<file path="src/rtl/push_btn_interface.sv">
`timescale 1ns/1ps
// push_btn_interface
//   Conditions one raw mechanical push-button for synchronous logic:
//   two-flop synchroniser, stability-counter debounce, and a one-cycle
//   pulse on every debounced press.
//
// Parameters
//   DEBOUNCE_CYCLES : consecutive synchronised cycles the input must differ
//                     from the debounced state before that state flips (>= 1)
//
// Ports
//   clock           : system clock, rising-edge active
//   reset           : asynchronous, active-low reset
//   button          : raw button level, asynchronous to clock (1 = pressed)
//   button_pressed  : registered, high for one cycle per debounced press
//   button_released : registered, high for one cycle per debounced release
//                     (present only when PUSHBTN_RELEASE_PULSE_EN is defined)
//
// Optional feature macro: PUSHBTN_RELEASE_PULSE_EN
module push_btn_interface #(
  parameter int unsigned DEBOUNCE_CYCLES = 8
) (
  input  logic clock,
  input  logic reset,
  input  logic button,
`ifdef PUSHBTN_RELEASE_PULSE_EN
  output logic button_released,
`endif
  output logic button_pressed
);

  localparam int unsigned CNT_WIDTH = $clog2(DEBOUNCE_CYCLES + 1);
  localparam logic [CNT_WIDTH-1:0] CNT_LAST = CNT_WIDTH'(DEBOUNCE_CYCLES - 1);

  // Debounced button state; encoding matches the synchronised level.
  typedef enum logic {
    ST_UP   = 1'b0,
    ST_DOWN = 1'b1
  } state_t;

  logic                 sync_meta;
  logic                 sync_s;
  state_t               state;
  state_t               state_next;
  logic [CNT_WIDTH-1:0] cnt;
  logic [CNT_WIDTH-1:0] cnt_next;
  logic                 pressed_next;
`ifdef PUSHBTN_RELEASE_PULSE_EN
  logic                 released_next;
`endif

  // Two-flop synchroniser; only sync_s is used downstream.
  always_ff @(posedge clock or negedge reset) begin
    if (!reset) begin
      sync_meta <= 1'b0;
      sync_s    <= 1'b0;
    end else begin
      sync_meta <= button;
      sync_s    <= sync_meta;
    end
  end

  // Debounce state, counter and output pulse registers.
  always_ff @(posedge clock or negedge reset) begin
    if (!reset) begin
      state          <= ST_UP;
      cnt            <= '0;
      button_pressed <= 1'b0;
`ifdef PUSHBTN_RELEASE_PULSE_EN
      button_released <= 1'b0;
`endif
    end else begin
      state          <= state_next;
      cnt            <= cnt_next;
      button_pressed <= pressed_next;
`ifdef PUSHBTN_RELEASE_PULSE_EN
      button_released <= released_next;
`endif
    end
  end

  // Next state: count cycles of disagreement, flip on the last one.
  // Any agreement clears the count, so bounce restarts the window.
  always_comb begin
    state_next   = state;
    cnt_next     = '0;
    pressed_next = 1'b0;
`ifdef PUSHBTN_RELEASE_PULSE_EN
    released_next = 1'b0;
`endif
    if (sync_s != logic'(state)) begin
      if (cnt == CNT_LAST) begin
        state_next   = state_t'(sync_s);
        pressed_next = sync_s;
`ifdef PUSHBTN_RELEASE_PULSE_EN
        released_next = !sync_s;
`endif
      end else begin
        cnt_next = cnt + CNT_WIDTH'(1);
      end
    end
  end

endmodule

</file>
<file path="config.mk">
export PLATFORM = ihp-sg13g2
export DESIGN_NAME = push_btn_interface
export DESIGN_NICKNAME = d
export VERILOG_FILES = /design/src/rtl/push_btn_interface.sv
export SDC_FILE = /design/constraint.sdc
export NUM_CORES = 1
export LEC_CHECK = 0
export BUFFER_PORTS_ARGS = -buffer_cell sg13g2_buf_2
export CORE_AREA = 18 18 81 84
export DETAILED_ROUTE_END_ITERATION = 8
export DIE_AREA = 0 0 99 102
export SYNTH_ARGS = -nofsm -noshare
export SYNTH_HDL_FRONTEND = slang
export SYNTH_SLANG_ARGS = --single-unit
</file>
<file path="constraint.sdc">
create_clock -name clock -period 2.23 [get_ports clock]
set_clock_uncertainty 0.05 [all_clocks]
set_input_delay 0.1115 -clock clock [delete_from_list [all_inputs] [get_ports clock]]
set_output_delay 0.1115 -clock clock [all_outputs]
set_load 0.01 [all_outputs]
</file>
==> results of run 1 <==
==> cell type report <==
type	count	area [um^2]
sequential	8	392
fill	292	3410
multi-input combinational	13	136
inverter	1	5.44
timing repair buffer	4	43.5
clock buffer	3	27.2
==> flip-flops by register name, summed over array words and instances (netlist names) <==
signal / count
cnt: 4
sync_s: 1
button_pressed: 1
state: 1
sync_meta: 1
==> cells in the final DEF, fill, tap and decap left out <==
cell / n
xnor2_1: 2
inv_1: 1
mux2_1: 1
nand3_1: 1
xor2_1: 1
nor4_1: 1
buf_2: 6
nand2_1: 2
dlygate4sd3_1: 1
nor2_1: 4
nor2_2: 1
dfrbpq_1: 8
==> synthesized netlist by cell type <==
cell type	number	share of area (%)
nand2_1	2	2.7
inv_1	1	1.0
mux2_1	1	3.4
nand3_1	1	1.7
nor2_2	1	2.0
dfrbpq_1	8	73
nor4_1	1	2.0
xor2_1	1	2.7
nor2_1	4	5.4
xnor2_1	2	5.4
==> final timing paths <==
path	slack [ns]	cells after the start	endpoint
setup / recovery	1.42	3	state
hold / removal	0.15	0	sync_s
setup reg to reg	1.42	3	state
hold reg to reg	0.15	0	sync_s
max in group asynchronous	1.95	1	sync_meta
min in group asynchronous	0.16	1	sync_s
==> per-stage QoR <==
| stage | cell area (um^2) | setup slack [ns] | hold slack [ns] | util, % | instances |
|---|---|---|---|---|---|
| CTS | 604 | 1.44 | 0.143 | 15.1 | 29 |
| global placement | 561 | 1.47 | 0.134 | 14.0 | 25 |
| floorplan | 533 | 1.51 | 0.0937 | - | 22 |
| detailed placement | 561 | 1.45 | 0.134 | 14.0 | 25 |
| global route | 604 | 1.37 | 0.145 | 15.1 | 29 |
| finish | 604 | 1.42 | 0.146 | 15.1 | 29 |
==> report_power, final <==
part / total, mW / switching [mW] / internal (mW)
registers: 0.248 / 0.0151 / 0.233
clock network: 0.0558 / 0.0290 / 0.0265
logic: 0.0336 / 0.0148 / 0.0188
==> cells by family (layout without fill, tap and decap cells) <==
| group | count (synthesis) | count (layout) |
|---|---|---|
| xor gates and xnor gates | 3 | 3 |
| buffers and inverters | 1 | 8 |
| DFF | 8 | 8 |
| muxes | 1 | 1 |
| and+or+nand+nor | 9 | 9 |
==> worst register-to-register path, stage by stage (launching register included) <==
cell and delay (ns):
dfrbpq_1 0.22, nand3_1 0.17, nor2_2 0.08, mux2_1 0.17
==> per-layer routing <==
layer	GRT usage (%)	share of wire [%]	up-vias
Metal1	-	-	91
Metal2	1.79	43	74
Metal3	2.60	57	0
Metal4	0	0	0
Metal5	0	0	-
==> flow_metrics.py, run 1 <==
metrics = {
    "run_status": {
        "outcome": "completed",
    },
    "grt": {
        "overflow": 0,
        "grt_pass1_wl_um": 1030,
        "antenna_found_initial": 0,
        "grt_pass1_vias": 176,
        "grt_usage_pct": 1.13,
        "grt_max_degree": 9,
    },
    "drt": {
        "via_per_inst": 5.69,
        "totalWireLength_um": 618,
        "wl_per_cell_um": 21.3,
        "dr.pass1.iters": 2,
        "drtIter0Drc": 7,
        "wl_metal3_um": 351,
        "routed-wl-metal4_um": 0,
        "wl_metal2_um": 266,
        "postRouteAntennaNets": 0,
        "post-route-drc-count": 0,
        "dr_total_vias": 165,
    },
    "critical_path": {
        "cp-start-kind": "flip-flop",
        "crit_fanout": 4,
        "critPathBufInv": 0,
        "crit_type": "flip-flop to flip-flop",
        "slowest_delay_ns": 0.22,
        "crit_chain": "nand3_1 -> nor2_2 -> mux2_1",
        "endpoint_kind": "flip-flop",
        "slowest_stage": "dfrbpq_1",
        "arrival_ns": 0.79,
        "cp_top_family": "simple AND/OR/NAND/NOR gates",
        "worstPathRequired_ns": 2.22,
        "r2r-start": "cnt[0]",
        "crit_start": "cnt[0]",
    },
    "power": {
        "total_leakage_power_nw": 215,
        "fin_total_pwr_mw": 0.338,
        "ir_drop_uv": 1320,
        "p_per_area_nw_per_um2": 559,
    },
    "flow_run": {
        "drv_cap": 0,
    },
    "synthesis": {
        "ys_seq_elements": 8,
        "synth_simple_gate_area_share_pct": 13.9,
        "ys_warn_count": 1,
        "synth_cells": 22,
        "yosysSeqAreaShare_pct": 73.5,
        "muxShareOfSynthArea_pct": 3.40,
        "synth_compound_area_share_pct": 0,
        "synth_nets": 25,
        "synth_xor_area_share_pct": 8.16,
        "synth_area_um2": 533,
        "synth_cell_types": 10,
        "synth_comb_area_leader": "simple AND/OR/NAND/NOR gates",
        "syn_area_per_cell_um2": 24.2,
    },
    "timing": {
        "fin_crit_ns": 0.806,
        "hold_viol": 0,
        "relSlewSlack_pct": 93.1,
        "rsz0062_at_grt": "false",
        "drv_fanout": 0,
        "setup_viol": 0,
        "max_freq_mhz": 1240,
        "finalCritPeriodShare_pct": 36.2,
        "final.setup.tns_ns": 0,
        "worst_pin_slew_ns": 0.172,
        "drv_slew": 0,
    },
    "die": {
        "coreArea_um2": 4010,
        "die_h_um": 102,
        "start_util_pct": 13.3,
        "die_w_um": 99,
        "taps": 0,
        "io_pins": 4,
        "rows": 17,
        "die-area_um2": 10100,
    },
    "cts": {
        "holdBufCountCts": 1,
        "postCtsSetupBuffers": 0,
        "ctsResizeCount": 0,
        "cts_root_buf": "buf_2",
        "cts_max_level": 1,
        "clk_pin_slew_ns": 0.05,
        "cts_tree": "done",
        "clk_path_buf_depth": 2,
        "clkSinkCount": 8,
        "clk_latency_ns": 0.15,
        "cts_buffers": 3,
    },
    "layout": {
        "synthToLayoutAreaGrowth_pct": 13.3,
        "fin_nets": 34,
        "drive_above_1_share_pct": 24.1,
        "diodes": 0,
    },
    "worst_hold_path": {
        "worstHoldStart": "sync_meta",
        "hold_class": "flip-flop to flip-flop",
    },
    "placed_design": {
        "gp_congestion": 0.479,
        "dp_hpwl_um": 437,
        "port_buffers": 3,
    },
}
Note: power is estimated with default switching activity, not from simulation.
==> run 2, diff against run 1 <==
==> constraint.sdc (replaced) <==
create_clock -name clock -period 0.8 [get_ports clock]
set_clock_uncertainty 0.05 [all_clocks]
set_input_delay 0.04 -clock clock [delete_from_list [all_inputs] [get_ports clock]]
set_output_delay 0.04 -clock clock [all_outputs]
set_load 0.01 [all_outputs]
==> run 2 against run 1 <==
Die area is the same. Hold slack worse by 0.059 ns. Global-route usage is 0.073 points higher. Wire length increased by 4.5%. Final cell count grew 3.4%. First-iteration DRC count grew to 2.9 times the previous value. Flip-flop and latch count unchanged. Critical path type unchanged. Final area is 3.3% higher. Total power increased to 2.8 times the previous value. Non-clock buffer count increased by 1.
==> flow_metrics.py, run 2 (same netlist as run 1, synthesis figures left out) <==
metrics = {
    "cts": {
        "cts_buffers": 3,
        "cts_tree": "done",
        "cts_root_buf": "buf_2",
        "clk_path_buf_depth": 2,
        "cts_max_level": 1,
        "clkSinkCount": 8,
        "clk_latency_ns": 0.15,
        "clk_pin_slew_ns": 0.05,
    },
    "critical_path": {
        "worstPathRequired_ns": 0.79,
        "slowest_delay_ns": 0.21,
        "crit_start": "cnt[1]",
        "cp-start-kind": "flip-flop",
        "critPathBufInv": 0,
        "cp_top_family": "flip-flops",
        "r2r-start": "cnt[1]",
        "arrival_ns": 0.72,
        "slowest_stage": "dfrbpq_1",
        "endpoint_kind": "flip-flop",
        "crit_fanout": 3,
        "crit_chain": "nand3_1 -> nor2_2 -> mux2_1",
        "r2r_cells": 3,
        "path_depth": 3,
        "crit_type": "flip-flop to flip-flop",
    },
    "drt": {
        "post-route-drc-count": 0,
        "dr.pass1.iters": 2,
        "postRouteAntennaNets": 0,
        "via_per_inst": 5.27,
        "drtIter0Drc": 20,
        "dr_total_vias": 158,
        "wl_per_cell_um": 21.5,
        "totalWireLength_um": 646,
    },
    "flow_run": {
        "drv_cap": 0,
    },
    "power": {
        "p_per_area_nw_per_um2": 1530,
        "fin_total_pwr_mw": 0.952,
        "combPwrFrac_pct": 9.8,
        "seq_power_share_pct": 73.2,
        "p_switching_mw": 0.171,
        "clockPowerShare_pct": 16.9,
        "swShare_pct": 18.0,
        "total_leakage_power_nw": 213,
        "ir_drop_uv": 8500,
        "p_int_mw": 0.781,
    },
    "layout": {
        "register_area_um2": 394,
        "fin_nets": 35,
        "multi_input_area_um2": 147,
        "regMostFlops": "cnt",
        "drive_above_1_share_pct": 30.0,
        "diodes": 0,
        "utilization_pct": 15.6,
        "synthToLayoutAreaGrowth_pct": 17.0,
        "largest_reg_flops": 4,
        "stdcell_area_um2": 624,
        "final_common_cell": "dfrbpq_1",
        "final_cell_mix": "dfrbpq_1, buf_2, nor2_1",
        "fill_cells": 294,
    },
    "die": {
        "coreArea_um2": 4010,
        "io_pins": 4,
        "rows": 17,
        "die_h_um": 102,
        "die-area_um2": 10100,
        "start_util_pct": 13.3,
        "die_w_um": 99,
        "taps": 0,
    },
    "timing": {
        "hold_viol": 0,
        "drv_slew": 0,
        "rsz0062_at_grt": "false",
        "fin_hold_ws_ns": 0.0868,
        "finalCritPeriodShare_pct": 90.5,
        "setup_viol": 0,
        "final.setup.tns_ns": 0,
        "drv_fanout": 0,
        "relSlewSlack_pct": 93.4,
        "max_freq_mhz": 1380,
        "worst_pin_slew_ns": 0.166,
        "fin_crit_ns": 0.724,
    },
    "grt": {
        "grtUsagemetal3_pct": 2.60,
        "grt_use_metal4_pct": 0,
        "metal2_usage_pct": 2.12,
        "top_usage_layer": "Metal3",
        "grt_pass1_wl_um": 1100,
        "grt_usage_pct": 1.20,
        "grt_max_degree": 9,
        "overflow": 0,
        "grt_pass1_vias": 184,
        "antenna_found_initial": 0,
    },
    "placed_design": {
        "place_area_um2": 568,
        "gp_congestion": 0.476,
        "dp_hpwl_um": 431,
        "port_buffers": 3,
    },
    "run_status": {
        "outcome": "completed",
    },
    "worst_hold_path": {
        "hold_class": "primary input to async pin",
    },
}
## run 2: power groups by stage
stage	Clock, mW	Combinational, mW	Sequential (mW)
after global routing	0.177	0.108	0.707
after global placement	0	0.0879	0.696
after CTS	0.163	0.0950	0.691
final	0.161	0.0935	0.698
after floorplan	0	0.0714	0.690
after detailed placement	0	0.0913	0.699
## run 2: path summary, 6_finish.rpt
path / endpoint / slack, ns
setup / recovery: state / 0.08
hold / removal: cnt[2] / 0.09
setup reg to reg: state / 0.08
hold reg to reg: sync_s / 0.15
max in group asynchronous: sync_s / 0.59
min in group clock: sync_s / 0.15
## run 2: worst register-to-register path: stages, from the launching register on
cell      delay [ns]
dfrbpq_1        0.21
nand3_1         0.12
nor2_2          0.07
mux2_1          0.16
## run 2: layer usage
metal	part of all wire (%)	wire, um	up-vias
Metal3	53	340	2
Metal4	1.2	8	0
Metal2	46	297	63
Metal5	0	0	-
Metal1	-	-	93
## run 2: final cells by class
class                   instances  area share [%]
clock buffers                   3            4.36
flip-flops and latches          8            63.1
inverters                       1           0.872
multi-input cells              13            23.5
repair buffers                  5            8.14
## run 2: what timing repair did
| item | 4_1_cts | 5_1_grt |
|---|---|---|
| setup buffers | 0 | 0 |
| gates resized for setup | 0 | 2 |
| endpoints found under the hold margin | 1 | 0 |
| hold buffers | 1 | 0 |
| endpoints found under the setup margin | 0 | 1 |
## run 2: through the flow
| stage | instances | setup slack (ns) |
|---|---|---|
| 2_1_floorplan | 22 | 0.0800 |
| 3_3_place_gp | 26 | 0.0760 |
| 3_5_place_dp | 26 | 0.0706 |
| 4_1_cts | 30 | 0.0608 |
| 5_1_grt | 30 | 0.0161 |
| 6_report | 30 | 0.0757 |
==> run 3, diff against run 2 <==
--- a/config.mk
+++ b/config.mk
@@ -5,6 +5,7 @@
 export SDC_FILE = /design/constraint.sdc
 export NUM_CORES = 1
 export LEC_CHECK = 0
+export ABC_AREA = 1
 export BUFFER_PORTS_ARGS = -buffer_cell sg13g2_buf_2
 export CORE_AREA = 18 18 81 84
 export DETAILED_ROUTE_END_ITERATION = 8
==> run 3 against run 2 <==
Hold slack got worse by 0.0026 ns. Worst setup slack better by 0.032 ns. Clock-buffer cell count stayed put. Non-clock buffer count fell by 1. Global-route usage is the same. Die area unchanged. Synthesized area is 1.0% higher. Final cell count rose by 10%.
==> flow_metrics.py, run 3 <==
metrics = {
    "cts": {
        "clk_pin_slew_ns": 0.05,
        "holdBufCountCts": 1,
        "clk_path_buf_depth": 2,
        "ctsResizeCount": 0,
        "cts_max_level": 1,
        "postCtsSetupBuffers": 0,
        "clk_latency_ns": 0.15,
        "clkSinkCount": 8,
        "cts_tree": "done",
        "cts_root_buf": "buf_2",
        "cts_buffers": 3,
    },
    "drt": {
        "drtIter0Drc": 10,
        "wl_metal2_um": 361,
        "post-route-drc-count": 0,
        "dr_total_vias": 168,
        "routed-wl-metal4_um": 13,
        "wl_metal3_um": 313,
        "wl_per_cell_um": 20.8,
        "via_per_inst": 5.09,
        "totalWireLength_um": 687,
        "postRouteAntennaNets": 0,
        "top_layer": "Metal4",
        "dr.pass1.iters": 2,
    },
    "timing": {
        "worst_pin_slew_ns": 0.120,
        "final.setup.tns_ns": 0,
        "drv_slew": 0,
        "finalWorstSetupSlack_ns": 0.108,
        "setup_viol": 0,
        "fin_crit_ns": 0.692,
        "drv_fanout": 0,
        "hold_viol": 0,
        "rsz0062_at_grt": "false",
        "finalCritPeriodShare_pct": 86.5,
        "relSlewSlack_pct": 95.2,
        "max_freq_mhz": 1450,
    },
    "grt": {
        "grt_pass1_wl_um": 1080,
        "grt_pass1_vias": 169,
        "grt_max_degree": 9,
        "grt_usage_pct": 1.20,
        "overflow": 0,
        "antenna_found_initial": 0,
    },
    "critical_path": {
        "crit_chain": "xnor2_1 -> nand2b_1 -> nor2_1",
        "cp-start-kind": "flip-flop",
        "arrival_ns": 0.67,
        "slowest_stage": "dfrbpq_1",
        "path_depth": 3,
        "endpoint_kind": "flip-flop",
        "r2r_cells": 3,
        "cp_top_family": "flip-flops",
        "crit_fanout": 3,
        "crit_type": "flip-flop to flip-flop",
        "worstPathRequired_ns": 0.78,
        "critPathBufInv": 0,
        "slowest_delay_ns": 0.20,
    },
    "layout": {
        "fin_nets": 38,
        "diodes": 0,
        "synthToLayoutAreaGrowth_pct": 13.1,
        "final_common_cell": "dfrbpq_1",
        "regMostFlops": "cnt",
        "finalNonFillerCells": 33,
        "final_cell_mix": "dfrbpq_1, nor2_1, buf_2",
        "largest_reg_flops": 4,
        "drive_above_1_share_pct": 24.2,
    },
    "synthesis": {
        "synth_top_area_cell": "dfrbpq_1",
        "synth_cells": 26,
        "synth_area_um2": 539,
        "synth_cell_types": 10,
        "netlist_top_cells_area": "dfrbpq_1, nor2_1, nand2_1",
        "synth_top_area_share_pct": 72.7,
        "yosysSeqAreaShare_pct": 72.7,
        "synthTopCellsByCount": "dfrbpq_1, nor2_1, inv_1, nand2_1",
        "yosysMostFrequentCell": "dfrbpq_1",
        "syn_area_per_cell_um2": 20.7,
        "synth_ff_type": "dfrbpq_1",
        "ys_seq_elements": 8,
        "synth_nets": 29,
        "ys_warn_count": 1,
    },
    "die": {
        "die_h_um": 102,
        "rows": 17,
        "die-area_um2": 10100,
        "die_w_um": 99,
        "start_util_pct": 13.4,
        "coreArea_um2": 4010,
        "io_pins": 4,
        "taps": 0,
    },
    "power": {
        "total_leakage_power_nw": 215,
        "p_per_area_nw_per_um2": 1570,
        "ir_drop_uv": 3910,
    },
    "placed_design": {
        "gp_congestion": 0.456,
        "dp_cells": 29,
        "pre_cts_ws_ns": 0.129,
        "dp_hpwl_um": 462,
        "port_buffers": 3,
    },
    "worst_hold_path": {
        "hold_class": "primary input to async pin",
    },
    "run_status": {
        "outcome": "completed",
    },
    "flow_run": {
        "drv_cap": 0,
    },
}
[run 3: final timing paths]
kind | from | end | slack [ns]
worst max-delay path | state | cnt[3] | 0.11
worst min-delay path | reset | cnt[3] | 0.08
worst max register to register | state | cnt[3] | 0.11
worst min register to register | sync_meta | sync_s | 0.15
max in group asynchronous | reset | button_pressed | 0.59
min in group clock | sync_meta | sync_s | 0.15
[run 3: area by class of cell]
class / count / area, um^2
Sequential cell: 8 / 392
Fill cell: 291 / 3400
Inverter: 3 / 16.3
Timing Repair Buffer: 4 / 43.5
Clock buffer: 3 / 27.2
Multi-Input combinational cell: 15 / 131
[run 3: where the power goes]
group          switching [mW]  internal (mW)  total (mW)
clock                  0.0849         0.0741       0.159
sequential             0.0360          0.654       0.690
combinational          0.0522         0.0575       0.110
[run 3: kinds of logic after synthesis]
group | after synthesis | synth area share (%)
buffers and inverters | 3 | 3.03
and+or+nand+nor | 14 | 21.5
xor gates and xnor gates | 1 | 2.69
DFF | 8 | 72.7
[run 3: through the flow]
step | hold slack (ns) | total power [mW] | utilization, % | instance area (um^2)
floorplan | 0.0222 | 0.775 | - | 539
global placement | 0.0821 | 0.798 | 14.1 | 566
detailed placement | 0.0809 | 0.806 | 14.1 | 566
CTS | 0.0839 | 0.968 | 15.2 | 610
global route | 0.0833 | 1.01 | 15.2 | 610
finish | 0.0843 | 0.959 | 15.2 | 610
[run 3: layer usage]
metal / vias up / GRT usage [%]
Metal1: 99 / -
Metal2: 65 / 2.96
Metal3: 4 / 1.93
Metal4: 0 / 0
Metal5: - / 0
